<file path="src/rtl/rc4_pkg.sv">
// Shared types and constants for the RC4 keystream/decrypt-check stage.
package rc4_pkg;

    localparam int unsigned S_AW = 8;

    localparam logic [7:0] CHAR_SPACE = 8'h20;
    localparam logic [7:0] CHAR_LO    = 8'h61;
    localparam logic [7:0] CHAR_HI    = 8'h7A;

    typedef enum logic [3:0] {
        IDLE,
        INC_I,
        RD_SI,
        WAIT_SI,
        CAP_SI,
        RD_SJ,
        WAIT_SJ,
        CAP_SJ,
        WR_SI,
        WR_SJ,
        RD_F,
        WAIT_F,
        WR_DEC,
        FAIL,
        PASS
    } dc_state_t;

endpackage

</file>
<file path="src/rtl/rc4_char_check.sv">
// Combinational plaintext alphabet test: space or lowercase a..z.
module rc4_char_check
    import rc4_pkg::*;
(
    input  logic [7:0] ch,
    output logic       valid_c
);

    assign valid_c = (ch == CHAR_SPACE) || ((ch >= CHAR_LO) && (ch <= CHAR_HI));

endmodule

</file>
<file path="src/rtl/rc4_decrypt_check.sv">
// RC4 PRGA over the encrypted message ROM; writes plaintext and flags the
// first out-of-alphabet byte (update_request) or a fully valid message (done).
module rc4_decrypt_check #(
    parameter int unsigned MSG_LEN = 32,
    parameter int unsigned MSG_AW  = 5
) (
    input  logic              clk,
    input  logic              reset,
    input  logic              start,
    input  logic              key_ack,
    output logic [7:0]        s_addr,
    output logic [7:0]        s_wdata,
    output logic              s_wren,
    input  logic [7:0]        s_rdata,
    output logic [MSG_AW-1:0] rom_addr,
    input  logic [7:0]        rom_rdata,
    output logic [MSG_AW-1:0] dec_addr,
    output logic [7:0]        dec_wdata,
    output logic              dec_wren,
    output logic              busy,
    output logic              update_request,
    output logic              done
);
    import rc4_pkg::*;

    localparam logic [MSG_AW-1:0] K_LAST = MSG_AW'(MSG_LEN - 1);

    dc_state_t         state, state_n;
    logic [S_AW-1:0]   i, j, si, sj;
    logic [MSG_AW-1:0] k;
    logic [7:0]        dec_byte;
    logic              byte_ok_c;

    assign dec_byte = s_rdata ^ rom_rdata;

    rc4_char_check u_char_check (
        .ch      (dec_byte),
        .valid_c (byte_ok_c)
    );

    always_ff @(posedge clk) begin
        if (reset) begin
            state <= IDLE;
        end else begin
            state <= state_n;
        end
    end

    // Datapath registers; reads are captured two cycles after their address state.
    always_ff @(posedge clk) begin
        if (reset) begin
            i  <= '0;
            j  <= '0;
            si <= '0;
            sj <= '0;
            k  <= '0;
        end else begin
            case (state)
                IDLE: begin
                    if (start) begin
                        i <= '0;
                        j <= '0;
                        k <= '0;
                    end
                end
                INC_I:  i <= i + 8'd1;
                CAP_SI: begin
                    si <= s_rdata;
                    j  <= j + s_rdata;
                end
                CAP_SJ: sj <= s_rdata;
                WR_DEC: begin
                    if (byte_ok_c && (k != K_LAST)) begin
                        k <= k + MSG_AW'(1);
                    end
                end
                default: ;
            endcase
        end
    end

    always_comb begin
        state_n        = state;
        s_addr         = '0;
        s_wdata        = '0;
        s_wren         = 1'b0;
        rom_addr       = '0;
        dec_addr       = '0;
        dec_wdata      = '0;
        dec_wren       = 1'b0;
        busy           = 1'b1;
        update_request = 1'b0;
        done           = 1'b0;
        case (state)
            IDLE: begin
                busy = 1'b0;
                if (start) state_n = INC_I;
            end
            INC_I:   state_n = RD_SI;
            RD_SI: begin
                s_addr  = i;
                state_n = WAIT_SI;
            end
            WAIT_SI: state_n = CAP_SI;
            CAP_SI:  state_n = RD_SJ;
            RD_SJ: begin
                s_addr  = j;
                state_n = WAIT_SJ;
            end
            WAIT_SJ: state_n = CAP_SJ;
            CAP_SJ:  state_n = WR_SI;
            WR_SI: begin
                s_addr  = i;
                s_wdata = sj;
                s_wren  = 1'b1;
                state_n = WR_SJ;
            end
            WR_SJ: begin
                s_addr  = j;
                s_wdata = si;
                s_wren  = 1'b1;
                state_n = RD_F;
            end
            RD_F: begin
                s_addr   = si + sj;
                rom_addr = k;
                state_n  = WAIT_F;
            end
            WAIT_F:  state_n = WR_DEC;
            // The failing byte is still written so the controller can inspect it.
            WR_DEC: begin
                dec_addr  = k;
                dec_wdata = dec_byte;
                dec_wren  = 1'b1;
                if (!byte_ok_c) begin
                    state_n = FAIL;
                end else if (k == K_LAST) begin
                    state_n = PASS;
                end else begin
                    state_n = INC_I;
                end
            end
            FAIL: begin
                busy           = 1'b0;
                update_request = 1'b1;
                if (key_ack) state_n = IDLE;
            end
            PASS: begin
                busy = 1'b0;
                done = 1'b1;
            end
            default: state_n = IDLE;
        endcase
    end

endmodule

</file>
<file path="config.mk">
export PLATFORM = asap7
export DESIGN_NAME = rc4_decrypt_check
export DESIGN_NICKNAME = d
export VERILOG_FILES = /design/src/rtl/rc4_pkg.sv /design/src/rtl/rc4_char_check.sv /design/src/rtl/rc4_decrypt_check.sv
export SDC_FILE = /design/constraint.sdc
export NUM_CORES = 1
export LEC_CHECK = 0
export ABC_CLOCK_PERIOD_IN_PS = 660
export BUFFER_PORTS_ARGS = -buffer_cell BUFx2_ASAP7_75t_R
export CORE_MARGIN = 1
export CORE_UTILIZATION = 58
export CORNER = WC
export DETAILED_ROUTE_END_ITERATION = 10
export PLACE_DENSITY_LB_ADDON = 0.08
export SLEW_MARGIN = 15
export SYNTH_ARGS = -nofsm -noshare
export SYNTH_HDL_FRONTEND = slang
export SYNTH_SLANG_ARGS = --single-unit
export TNS_END_PERCENT = 50
</file>
<file path="constraint.sdc">
# times in ps, capacitances in fF
create_clock -name clk -period 660 [get_ports clk]
set_clock_uncertainty 15 [all_clocks]
set_input_delay 33 -clock clk [delete_from_list [all_inputs] [get_ports clk]]
set_output_delay 33 -clock clk [all_outputs]
set_load 1 [all_outputs]
</file>
* After elaboration in Yosys (flattened, before gate mapping)
Index checks and enable logic that the tools add are counted.
** Storage, ports and cells
- Bits in registers :: 41
- Input port bits :: 20
- Output and inout bits :: 39
** Cells by class
- $add $sub $neg :: 4
- Magnitude comparators :: 2
- Equal/unequal tests :: 20
- Mux-type cells :: 21
- Bitwise gates (word level) :: 2
- Reductions and logical operators :: 15
** Operator list (count)
- case mux 4 bit (15 select lines) :: 1
- case mux 8 bit (2 select lines) :: 3
- == test 4 bit (second input constant) :: 7
- case mux 8 bit (3 select lines) :: 1
- 2-to-1 mux 5 bit :: 4
- adder 8 bit :: 2
- == test 4 x 3 -> 1 bit (second input constant) :: 4
- 2-to-1 mux 4 bit :: 4
- 2-to-1 mux 8 bit :: 2
- case mux 5 bit (2 select lines) :: 1
- adder 8 x 1 -> 8 bit (second input constant) :: 1
- == test 4 x 2 -> 1 bit (second input constant) :: 2
- == test 8 x 6 -> 1 bit (second input constant) :: 1
- greater-or-equal comparator 8 x 7 -> 1 bit (second input constant) :: 1
- less-or-equal comparator 8 x 7 -> 1 bit (second input constant) :: 1
- bitwise XOR 8 bit :: 1
- != test 2 bit (second input constant) :: 3
- AND reduction 3 bit :: 2
- nonzero test 2 bit :: 3
- OR reduction 2 bit :: 3
- adder 5 x 1 -> 5 bit (second input constant) :: 1
- == test 5 bit (second input constant) :: 1
- 2-to-1 mux 1 bit :: 5
- != test 5 bit (second input constant) :: 1
- other kinds (7) :: 9

* Depth between registers and ports, before layout
Gate-level depths: netlist of run 1.
- Depth after elaboration :: 7
- Mapped depth :: 12
- Mapped depth without buffers :: 12

* Hierarchy
Synthesis of run 1 repeated with hierarchy kept, for this count alone.
** Unflattened totals
- Cells, all modules :: 424
- Area total of the unflattened synthesis :: 50.418 um2
** Modules (own cells, without submodules)
- rc4_decrypt_check :: instances 1, cells an instance 414, area each 49.499 um2
- rc4_char_check :: instances 1, cells an instance 10, area each 0.919 um2

* Worst setup path before layout of run 1
OpenSTA, ideal clock, no wires.
- Path kind :: register -> register
- From :: reg j[0]
- To :: reg j[7]
- Setup time :: 30.0 ps
- Data arrival time :: 531.8 ps
- Data required time :: 615.0 ps
- Path slack :: 83.1 ps
- Stages on the path, launching flop included :: 13
- Period minus slack after synthesis :: 576.9 ps
- Path through :: DFFHQNx1 > INVx1 > NAND2x1 > FAx1 > MAJx2 > MAJx2 > FAx1 > OR2x2 > AO221x1 > AND3x1 > OR3x1 > AO21x1 > AOI21x1
** On the way
- Longest elaborated chain between the ends :: 2
** Ends and longest elaborated chain
- from (decl) :: RTL line rc4_decrypt_check.sv:29 : logic [S_AW-1:0] i, j, si, sj;
- from (signal assigned) :: RTL line rc4_decrypt_check.sv:69 : j <= j + s_rdata;
- adder 8 bit :: RTL line rc4_decrypt_check.sv:69
- case mux 8 bit (2 select lines) :: RTL line rc4_decrypt_check.sv:58 : case (state)
Every way passes these cells.
A chain may end at the register's enable or synchronous reset.

* Final worst setup path of run 1
- From :: reg si[1]
- To :: out s_addr[6]
** On the way
- Longest elaborated chain between the ends :: 2
** Ends and longest elaborated chain
- from (decl) :: RTL line rc4_decrypt_check.sv:29
- from (signal assigned) :: RTL line rc4_decrypt_check.sv:68 : si <= s_rdata;
- adder 8 bit :: RTL line rc4_decrypt_check.sv:125 : s_addr = si + sj;
- case mux 8 bit (3 select lines) :: RTL line rc4_decrypt_check.sv:94 : case (state)
- to (decl) :: RTL line rc4_decrypt_check.sv:11 : output logic [7:0] s_addr,
Every way passes these cells.

==> flow_summary_export.csv, run 1 <==
group,metric,value,unit
setup_path,slowest_stage,"DFFHQNx1",
global_route,grt_pass1_vias,3269,
synthesis,synth_seq_cells,41,
cts,cts_sinks,41,
power_and_ir_drop,irDropWorstVdd,1.32,mV
power_and_ir_drop,p_clk_frac,0.170,
setup_path,crit_path_max_incr_delay,99,ps
setup_path,r2r-start,"j[0]",
outcome,status,"finished, final reports clean",
sta,worst_slack,31.1,ps
routing,routed_wl,971,µm
setup_path,crit_arrival,581,ps
synthesis,seq_area_frac_synth,0.254,
cts,cts_buffers,5,
worst_hold_path,hold_end,"si[5]",
setup_path,path_class,"register to output port",
routing,drt_pass1_iterations,4,
routing,drt_iter0_markers,84,
cts,clkLatencyLatePin,81,ps
finish,antenna_cells_inserted,0,
routing,wl_per_cell,1.97,µm
die,die_width,11.0,µm
setup_path,rr_worst_depth,12,
power_and_ir_drop,power_leakage,702,nW
power_and_ir_drop,p_switching,0.0664,mW
setup_path,path_cells,"INVx1 -> FAx1 -> MAJx2 -> MAJx2 -> MAJx2 -> MAJx2 -> XNOR2x1 -> AO222x2 -> BUFx2",
placement,dpl-instance-area,49.7,µm²
sta,tns,0,ps
finish,num-nets-final,452,
placement,gp_congestion,0.576,
cts,cts_resized,0,
synthesis,syn_avg_cell_area,0.124,µm²
sta,max_freq,1590,MHz
power_and_ir_drop,p_total,0.182,mW
global_route,grt_util_all_layers,0.0966,
routing,remaining_drc_errors,0,
setup_path,end_kind,"output port",
routing,wl_m3,467,µm
finish,layout-drive-gt1-share,0.464,
die,die-area,121,µm²
placement,dp_slack,57.2,ps
setup_path,start_kind,"register",
sta,setup_viol,0,
power_and_ir_drop,power_density,3500,mW/mm²
setup_path,cp_max_fo,3,
sta,post-route-period-util,0.953,
cts,clockRootBuffer,"BUFx2",
setup_path,r2r_slack,56,ps
die,ios,59,
routing,final_antenna_net_count,0,
cts,clockBufferDepth,2,
placement,hpwl,724,µm
power_and_ir_drop,power_frac_comb,0.417,
cts,h-tree-depth,2,
synthesis,ys.warnings.count,1,
cts,tritoncts,"done",
power_and_ir_drop,seqPwrFrac,0.412,
global_route,grt_max_degree,25,
die,rows,33,
sta,hold_viol,0,
routing,drt-vias-per-instance,7.23,
finish,area_growth,10.5,%
die,core-area,79.9,µm²
global_route,grt_pass1_wl,1540,µm
die,initial_core_util,0.589,
sta,drv_slew,0,
routing,dr_total_vias,3563,
worst_hold_path,holdCritStartpoint,"s_rdata[5]",
global_route,overflow,0,
synthesis,synth_cells,380,
routing,m2Wirelength,392,µm
power_and_ir_drop,p_int,0.115,mW
die,die_y,11.0,µm
finish,finish.instance_area,51.9,µm²
placement,io_buffers,58,
worst_hold_path,hold_path_class,"primary input to register",
setup_path,required,612,ps
setup_path,regToRegEndpoint,"j[7]",
sta,fin_crit,629,ps
synthesis,syn-num-nets,405,
finish,nFillCells,464,
run,drv_cap,0,
synthesis,syn-cell-area,47.0,µm²
cts,cts.clk_slew.worst_paths,63,ps
sta,relSlewSlack,0.383,
setup_path,crit_top_cell,"MAJx2",
worst_hold_path,whs_path_depth,3,
synthesis,ys_types,43,
routing,dr_wl_m4,77,µm
power_and_ir_drop,swShare,0.365,
sta,max_slew.worst_pin.slew,197,ps
sta,grt_setup_unrepaired,"false",
## repair_timing
| item | in CTS | in global routing |
|---|---|---|
| hold buffers | 11 | 0 |
| hold endpoints to repair | 20 | 0 |
| endpoints found under the setup margin | 0 | 1 |
| setup buffers | 0 | 8 |
## layer usage
metal	GRT usage	share of wire	up-vias
M7	0	0	-
M6	0	0	0
M5	0.0268	0.034	0
M4	0.0245	0.079	51
M3	0.189	0.48	189
M2	0.229	0.40	1949
M1	-	-	1374
## registers in the layout, indices dropped and copies added, names as in the netlist
signal,flops
sj,8
si,8
k,5
i,8
j,8
state,4
## cell families (layout without fill, tap and decap cells)
logic type	after synthesis	in the layout	synth area share
simple gates	126	126	0.244
fa+ha+maj	11	11	0.0384
xor+xnor	28	28	0.0964
buf+inv	82	129	0.120
flops	41	41	0.254
compound gates	92	92	0.247
## final cells by class
cell class | count | area, µm² | area share
Multi-Input combinational cell | 257 | 29.4 | 0.566
Sequential cell | 41 | 12.0 | 0.230
Timing Repair Buffer | 86 | 6.39 | 0.123
Tap cell | 66 | 1.92 | 0.0370
Inverter | 36 | 1.62 | 0.0312
Clock buffer | 6 | 0.569 | 0.0109
Clock inverter | 1 | 0.0729 | 0.00140
## critical path: cells and delay by family (launching register included)
kind                       cells  cell delay (ps)
adders and majority gates      5              236
DFF                            1               99
buffers and inverters          2               68
AOI/OAI and AO/OA              1               62
xor gates and xnor gates       1               32
## synth_stat cells, drive strengths merged
master | n | share of area
XNOR2 | 18 | 0.062
AO221 | 6 | 0.019
AOI211 | 2 | 0.0074
XOR2 | 10 | 0.034
INV | 36 | 0.034
AO32 | 1 | 0.0025
AO21 | 11 | 0.020
OA211 | 20 | 0.050
AOI221 | 1 | 0.0043
OR4 | 7 | 0.016
OR5 | 2 | 0.0050
NOR2 | 30 | 0.056
DFFHQN | 41 | 0.25
AND2 | 15 | 0.029
OA21 | 16 | 0.035
AO31 | 1 | 0.0050
AO22 | 1 | 0.0028
OR3 | 11 | 0.021
OA22 | 2 | 0.0062
FA | 5 | 0.022
MAJ | 6 | 0.017
NAND3 | 1 | 0.0034
AND4 | 2 | 0.0043
BUF | 46 | 0.086
OR2 | 4 | 0.0074
OAI21 | 5 | 0.012
AOI21 | 7 | 0.017
OAI22 | 10 | 0.031
AND3 | 27 | 0.051
AO222 | 8 | 0.030
AO211 | 1 | 0.0050
NAND2 | 27 | 0.051
## worst max path at each step
stage	startpoint	endpoint	slack [ps]	cells past startpoint
6_report	si[1]	s_addr[6]	31	9
5_1_grt	si[1]	s_addr[6]	13	9
4_1_cts	sj[1]	s_addr[6]	9	9
3_5_place_dp	j[0]	j[7]	57	12
3_3_place_gp	j[0]	j[7]	66	12
2_1_floorplan	j[0]	j[7]	83	12
## cell usage in the layout (no fill, tap or decap), types with 6 or more instances in the layout
master | synthesis | routed
OR3x1 | 10 | 10
AOI21x1 | 7 | 7
BUFx2 | 36 | 89
AND3x1 | 25 | 25
OA21x2 | 16 | 16
XOR2x2 | 10 | 10
OAI22x1 | 10 | 10
INVx1 | 34 | 34
DFFHQNx1 | 41 | 41
AO222x2 | 8 | 8
OA211x2 | 20 | 20
NOR2x1 | 30 | 30
AO221x1 | 6 | 6
NAND2x1 | 26 | 26
AND2x2 | 14 | 14
XNOR2x2 | 15 | 15
AO21x1 | 11 | 11
MAJx2 | 6 | 6
OR4x1 | 6 | 6
## metrics by stage
stage,util,instances,hold slack (ps)
6_report,0.650,493,11.8
5_1_grt,0.650,493,5.59
4_1_cts,0.640,483,10.1
3_5_place_dp,0.622,465,65.6
3_3_place_gp,0.622,465,66.0
2_1_floorplan,-,380,37.1
## power groups by stage
stage / clock network [mW] / logic, mW / registers, mW
6_report: 0.0310 / 0.0759 / 0.0751
3_5_place_dp: 0 / 0.0718 / 0.0780
4_1_cts: 0.0310 / 0.0730 / 0.0755
5_1_grt: 0.0327 / 0.0793 / 0.0756
2_1_floorplan: 0 / 0.0715 / 0.0742
3_3_place_gp: 0 / 0.0713 / 0.0780
No activity file was read; power rests on OpenSTA's default activity.
==> run 2, diff against run 1 <==
RECOVER_POWER = 50   (was unset)
==> run 2 against run 1 <==
Net effect:
- sequential share of layout area rose by 0.097 points
- first-iteration DRC count rose by 13%
- power fell by 0.64%
- count of clock-buffer cells in the layout did not move
- highest routed layer unchanged
- critical path depth did not move
- final area fell by 0.42%
- non-clock buffer count did not move
- via count fell by 0.53%
- critical endpoint unchanged
- combinational power fell by 1%
==> flow_summary_export.csv, run 2 (synthesis gave the netlist of run 1 again) <==
group,metric,value,unit
outcome,status,"finished, final reports clean",
sta,max_freq,1590,MHz
setup_path,cp_max_fo,3,
placement,gp_congestion,0.576,
die,die_width,11.0,µm
finish,nFillCells,468,
cts,cts_buffers,5,
power_and_ir_drop,power_leakage,696,nW
routing,drt_iter0_markers,95,
finish,final_common_cell,"BUFx2",
run,drv_cap,0,
finish,area_growth,10.0,%
placement,dpl-instance-area,49.7,µm²
sta,fin_crit,629,ps
finish,num-nets-final,452,
placement,hpwl,724,µm
worst_hold_path,hold_path_class,"primary input to register",
setup_path,crit_top_cell,"MAJx2",
cts,clockBufferDepth,2,
setup_path,slowest_stage,"DFFHQNx1",
sta,max_slew.worst_pin.slew,198,ps
routing,routed_wl,970,µm
cts,tritoncts,"done",
power_and_ir_drop,irDropWorstVdd,1.32,mV
cts,cts_sinks,41,
routing,top_layer_used,"M5",
cts,cts.clk_slew.worst_paths,63,ps
setup_path,crit_path_max_incr_delay,99,ps
power_and_ir_drop,p_total,0.181,mW
placement,dp_slack,57.2,ps
finish,final_util,0.648,
finish,antenna_cells_inserted,0,
die,core-area,79.9,µm²
die,rows,33,
setup_path,start_kind,"register",
routing,m2Wirelength,392,µm
routing,drt_pass1_iterations,4,
die,die_y,11.0,µm
global_route,overflow,0,
finish,finish.instance_area,51.7,µm²
routing,remaining_drc_errors,0,
cts,clkLatencyLatePin,81,ps
setup_path,end_kind,"output port",
placement,dpl.cell_count,465,
setup_path,crit_family,"adder cells",
cts,clockRootBuffer,"BUFx2",
setup_path,path_class,"register to output port",
sta,relSlewSlack,0.383,
sta,worst_slack,31.1,ps
finish,final_cells,493,
global_route,grt_pass1_vias,3269,
routing,final_antenna_net_count,0,
cts,h-tree-depth,2,
sta,post-route-period-util,0.953,
routing,drt-vias-per-instance,7.19,
setup_path,path_cells,"INVx1 -> FAx1 -> MAJx2 -> MAJx2 -> MAJx2 -> MAJx2 -> XNOR2x1 -> AO222x2 -> BUFx2",
routing,dr_wl_m4,80,µm
setup_path,required,612,ps
global_route,grt_util_all_layers,0.0966,
sta,whs,11.8,ps
die,initial_core_util,0.589,
finish,layout-drive-gt1-share,0.457,
die,ios,59,
die,die-area,121,µm²
power_and_ir_drop,power_density,3500,mW/mm²
sta,setup_viol,0,
setup_path,critPathBufInv,2,
sta,tns,0,ps
placement,io_buffers,58,
finish,mostFrequentLayoutCells,"91 x BUFx2, 41 x DFFHQNx1, 36 x INVx1",
setup_path,crit_arrival,581,ps
routing,wl_per_cell,1.97,µm
global_route,grt_pass1_wl,1540,µm
routing,dr_total_vias,3544,
sta,grt_setup_unrepaired,"false",
sta,hold_viol,0,
sta,drv_slew,0,
routing,wl_m3,465,µm
global_route,grt_max_degree,25,
## run 2: final timing paths
check / from / to / slack, ps / depth (start not counted)
setup / recovery: si[1] / s_addr[6] / 31 / 9
hold / removal: s_rdata[5] / si[5] / 12 / 3
setup reg to reg: j[0] / j[7] / 55 / 12
hold reg to reg: k[4] / k[4] / 79 / 1
## run 2: tightest hold or removal path: stages
cell and delay (ps):
BUFx2 23, BUFx2 34, OA211x2 49
## run 2: power breakdown
part           total, mW  leakage, nW  internal, mW  switching, mW
Sequential        0.0751          105        0.0672        0.00774
Combinational     0.0748          580        0.0354         0.0388
Clock             0.0310         10.0        0.0116         0.0193
Total              0.181          696         0.114         0.0659
## run 2: what timing repair did
action	4_1_cts	5_1_grt
endpoints found under the hold margin	20	0
hold buffers	11	0
setup endpoints to repair	0	1
gates resized for setup	0	0
setup buffers	0	8
## run 2: routing by layer
layer  global-route usage  vias to the layer above
M4                 0.0245                       45
M3                  0.189                      188
M1                      -                     1374
M7                      0                        -
M6                      0                        0
M2                  0.229                     1937
M5                 0.0268                        0
## run 2: layout make-up
class | count | area [µm²] | share of cell area
Tap cell | 66 | 1.92 | 0.0372
Clock buffer | 6 | 0.569 | 0.0110
Inverter | 36 | 1.57 | 0.0304
Clock inverter | 1 | 0.0729 | 0.00141
Sequential cell | 41 | 12.0 | 0.231
Multi-Input combinational cell | 257 | 29.4 | 0.568
Timing Repair Buffer | 86 | 6.27 | 0.121
==> run 3, diff against run 2 <==
MAX_ROUTING_LAYER = M5   (was unset)
==> run 3 against run 2 <==
Net effect:
- worst setup slack lost 13 ps
- first-iteration DRC count down 14%
- routed wire length decreased by 0.41%
- count of clock-buffer cells in the layout up 1
- sequential share of layout area hardly changed
- via count decreased by 0.59%
- combinational power fell by 1%
- sequential power hardly changed
- die area stayed put
- global-route usage up 3.0 points
- core utilization decreased by 0.091 points
- critical path type unchanged
- largest power group unchanged
- highest routed layer unchanged
==> flow_summary_export.csv, run 3 (synthesis gave the netlist of run 1 again) <==
group,metric,value,unit
setup_path,crit_top_cell,"MAJx2",
sta,max_freq,1560,MHz
finish,final_common_cell,"BUFx2",
setup_path,crit_family,"adder cells",
setup_path,path_class,"register to output port",
global_route,grt_max_degree,25,
sta,relSlewSlack,0.195,
power_and_ir_drop,power_density,3560,mW/mm²
routing,drt_pass1_iterations,4,
setup_path,required,612,ps
routing,drt-vias-per-instance,7.18,
setup_path,crit_path_max_incr_delay,117,ps
setup_path,regToRegEndpoint,"j[7]",
routing,dr_total_vias,3523,
finish,area_growth,9.86,%
setup_path,cp_max_fo,5,
run,drv_cap,0,
setup_path,slowest_stage,"DFFHQNx1",
placement,gp_congestion,0.601,
cts,cts_sinks,41,
global_route,grt_pass1_vias,3179,
placement,dp_slack,58.5,ps
setup_path,start_kind,"register",
sta,setup_viol,0,
cts,tritoncts,"done",
cts,cts.clk_slew.worst_paths,66,ps
sta,worst_slack,17.7,ps
finish,antenna_cells_inserted,0,
placement,io_buffers,58,
cts,h-tree-depth,2,
global_route,grt_util_all_layers,0.127,
die,core-area,79.9,µm²
die,die-area,121,µm²
routing,remaining_drc_errors,0,
finish,final_util,0.647,
die,die_y,11.0,µm
setup_path,endpoint,"s_addr[6]",
setup_path,rr_worst_depth,12,
cts,clockRootBuffer,"BUFx2",
setup_path,r2r-start,"j[0]",
setup_path,crit_arrival,594,ps
finish,layout-drive-gt1-share,0.454,
die,initial_core_util,0.589,
sta,tns,0,ps
finish,mostFrequentLayoutCells,"88 x BUFx2, 41 x DFFHQNx1, 36 x INVx1",
finish,num-nets-final,449,
die,ios,59,
cts,clkLatencyLatePin,86,ps
sta,hold_viol,0,
placement,dpl.cell_count,465,
cts,clockBufferDepth,2,
cts,cts_resized,0,
setup_path,r2r_slack,54,ps
setup_path,critPathBufInv,1,
global_route,grt_pass1_wl,1540,µm
sta,max_slew.worst_pin.slew,257,ps
global_route,overflow,0,
cts,cts_buffers,5,
sta,post-route-period-util,0.973,
setup_path,end_kind,"output port",
power_and_ir_drop,irDropWorstVdd,1.19,mV
outcome,status,"finished, final reports clean",
worst_hold_path,hold_path_class,"primary input to register",
sta,drv_slew,0,
placement,hpwl,722,µm
setup_path,crit_start,"si[0]",
power_and_ir_drop,power_leakage,694,nW
die,rows,33,
routing,final_antenna_net_count,0,
finish,final_cells,491,
routing,drt_iter0_markers,82,
setup_path,cp.depth,9,
setup_path,path_cells,"NOR2x1 -> FAx1 -> MAJx2 -> MAJx2 -> MAJx2 -> MAJx2 -> XNOR2x1 -> AO222x2 -> BUFx2",
die,die_width,11.0,µm
routing,routed_wl,966,µm
routing,wl_per_cell,1.97,µm
sta,fin_crit,642,ps
-- run 3: changes by cell type in the layout (fill, tap and decap cells not counted) --
cell | before | now
BUFx2 | 91 | 88
BUFx4f | 0 | 1
INVx3 | 1 | 0
INVx5 | 0 | 1
-- run 3: worst min-delay path by stage --
stage,end,slack [ps],depth (start not counted),start
6_report,si[5],6,3,s_rdata[5]
5_1_grt,si[5],2,3,s_rdata[5]
4_1_cts,sj[5],7,3,s_rdata[5]
3_5_place_dp,j[7],65,2,reset
3_3_place_gp,j[7],66,2,reset
2_1_floorplan,j[7],37,2,reset
-- run 3: final cells by class --
class,instances,area [µm²]
clock buffers,7,0.685
flip-flops and latches,41,12.0
repair buffers,83,6.05
well taps,66,1.92
multi-input cells,257,29.4
clock inverters,1,0.102
fillers,487,28.2
inverters,36,1.57
-- run 3: repair_timing --
action / CTS / global route
hold buffers: 11 / 0
setup buffers: 0 / 7
endpoints found under the hold margin: 23 / 0
endpoints found under the setup margin: 0 / 1
-- run 3: layer usage --
metal  wire length [µm]  share of wire  GRT usage  vias to the layer above
M1                    -              -          -                     1369
M2                  398           0.41      0.229                     1919
M3                  453           0.47      0.187                      191
M4                   74          0.077     0.0238                       44
M5                   39          0.040     0.0333                        0
M6                    0              0          -                        0
M7                    0              0          -                        -
-- run 3: power breakdown --
group	switching (mW)	internal [mW]
Clock	0.0209	0.0141
Combinational	0.0380	0.0351
Sequential	0.00793	0.0672
Total	0.0668	0.116
-- run 3: tightest hold or removal path: stages --
cell and delay (ps):
BUFx2 23, BUFx2 33, OA211x2 49
-- run 3: metrics by stage --
step | cell area [µm²] | hold WS (ps) | total power [mW]
after floorplan | 47.0 | 37.1 | 0.146
after global placement | 49.7 | 66.0 | 0.149
after detailed placement | 49.7 | 65.1 | 0.150
after CTS | 51.2 | 6.66 | 0.183
after global routing | 51.7 | 1.50 | 0.190
final | 51.7 | 5.73 | 0.184
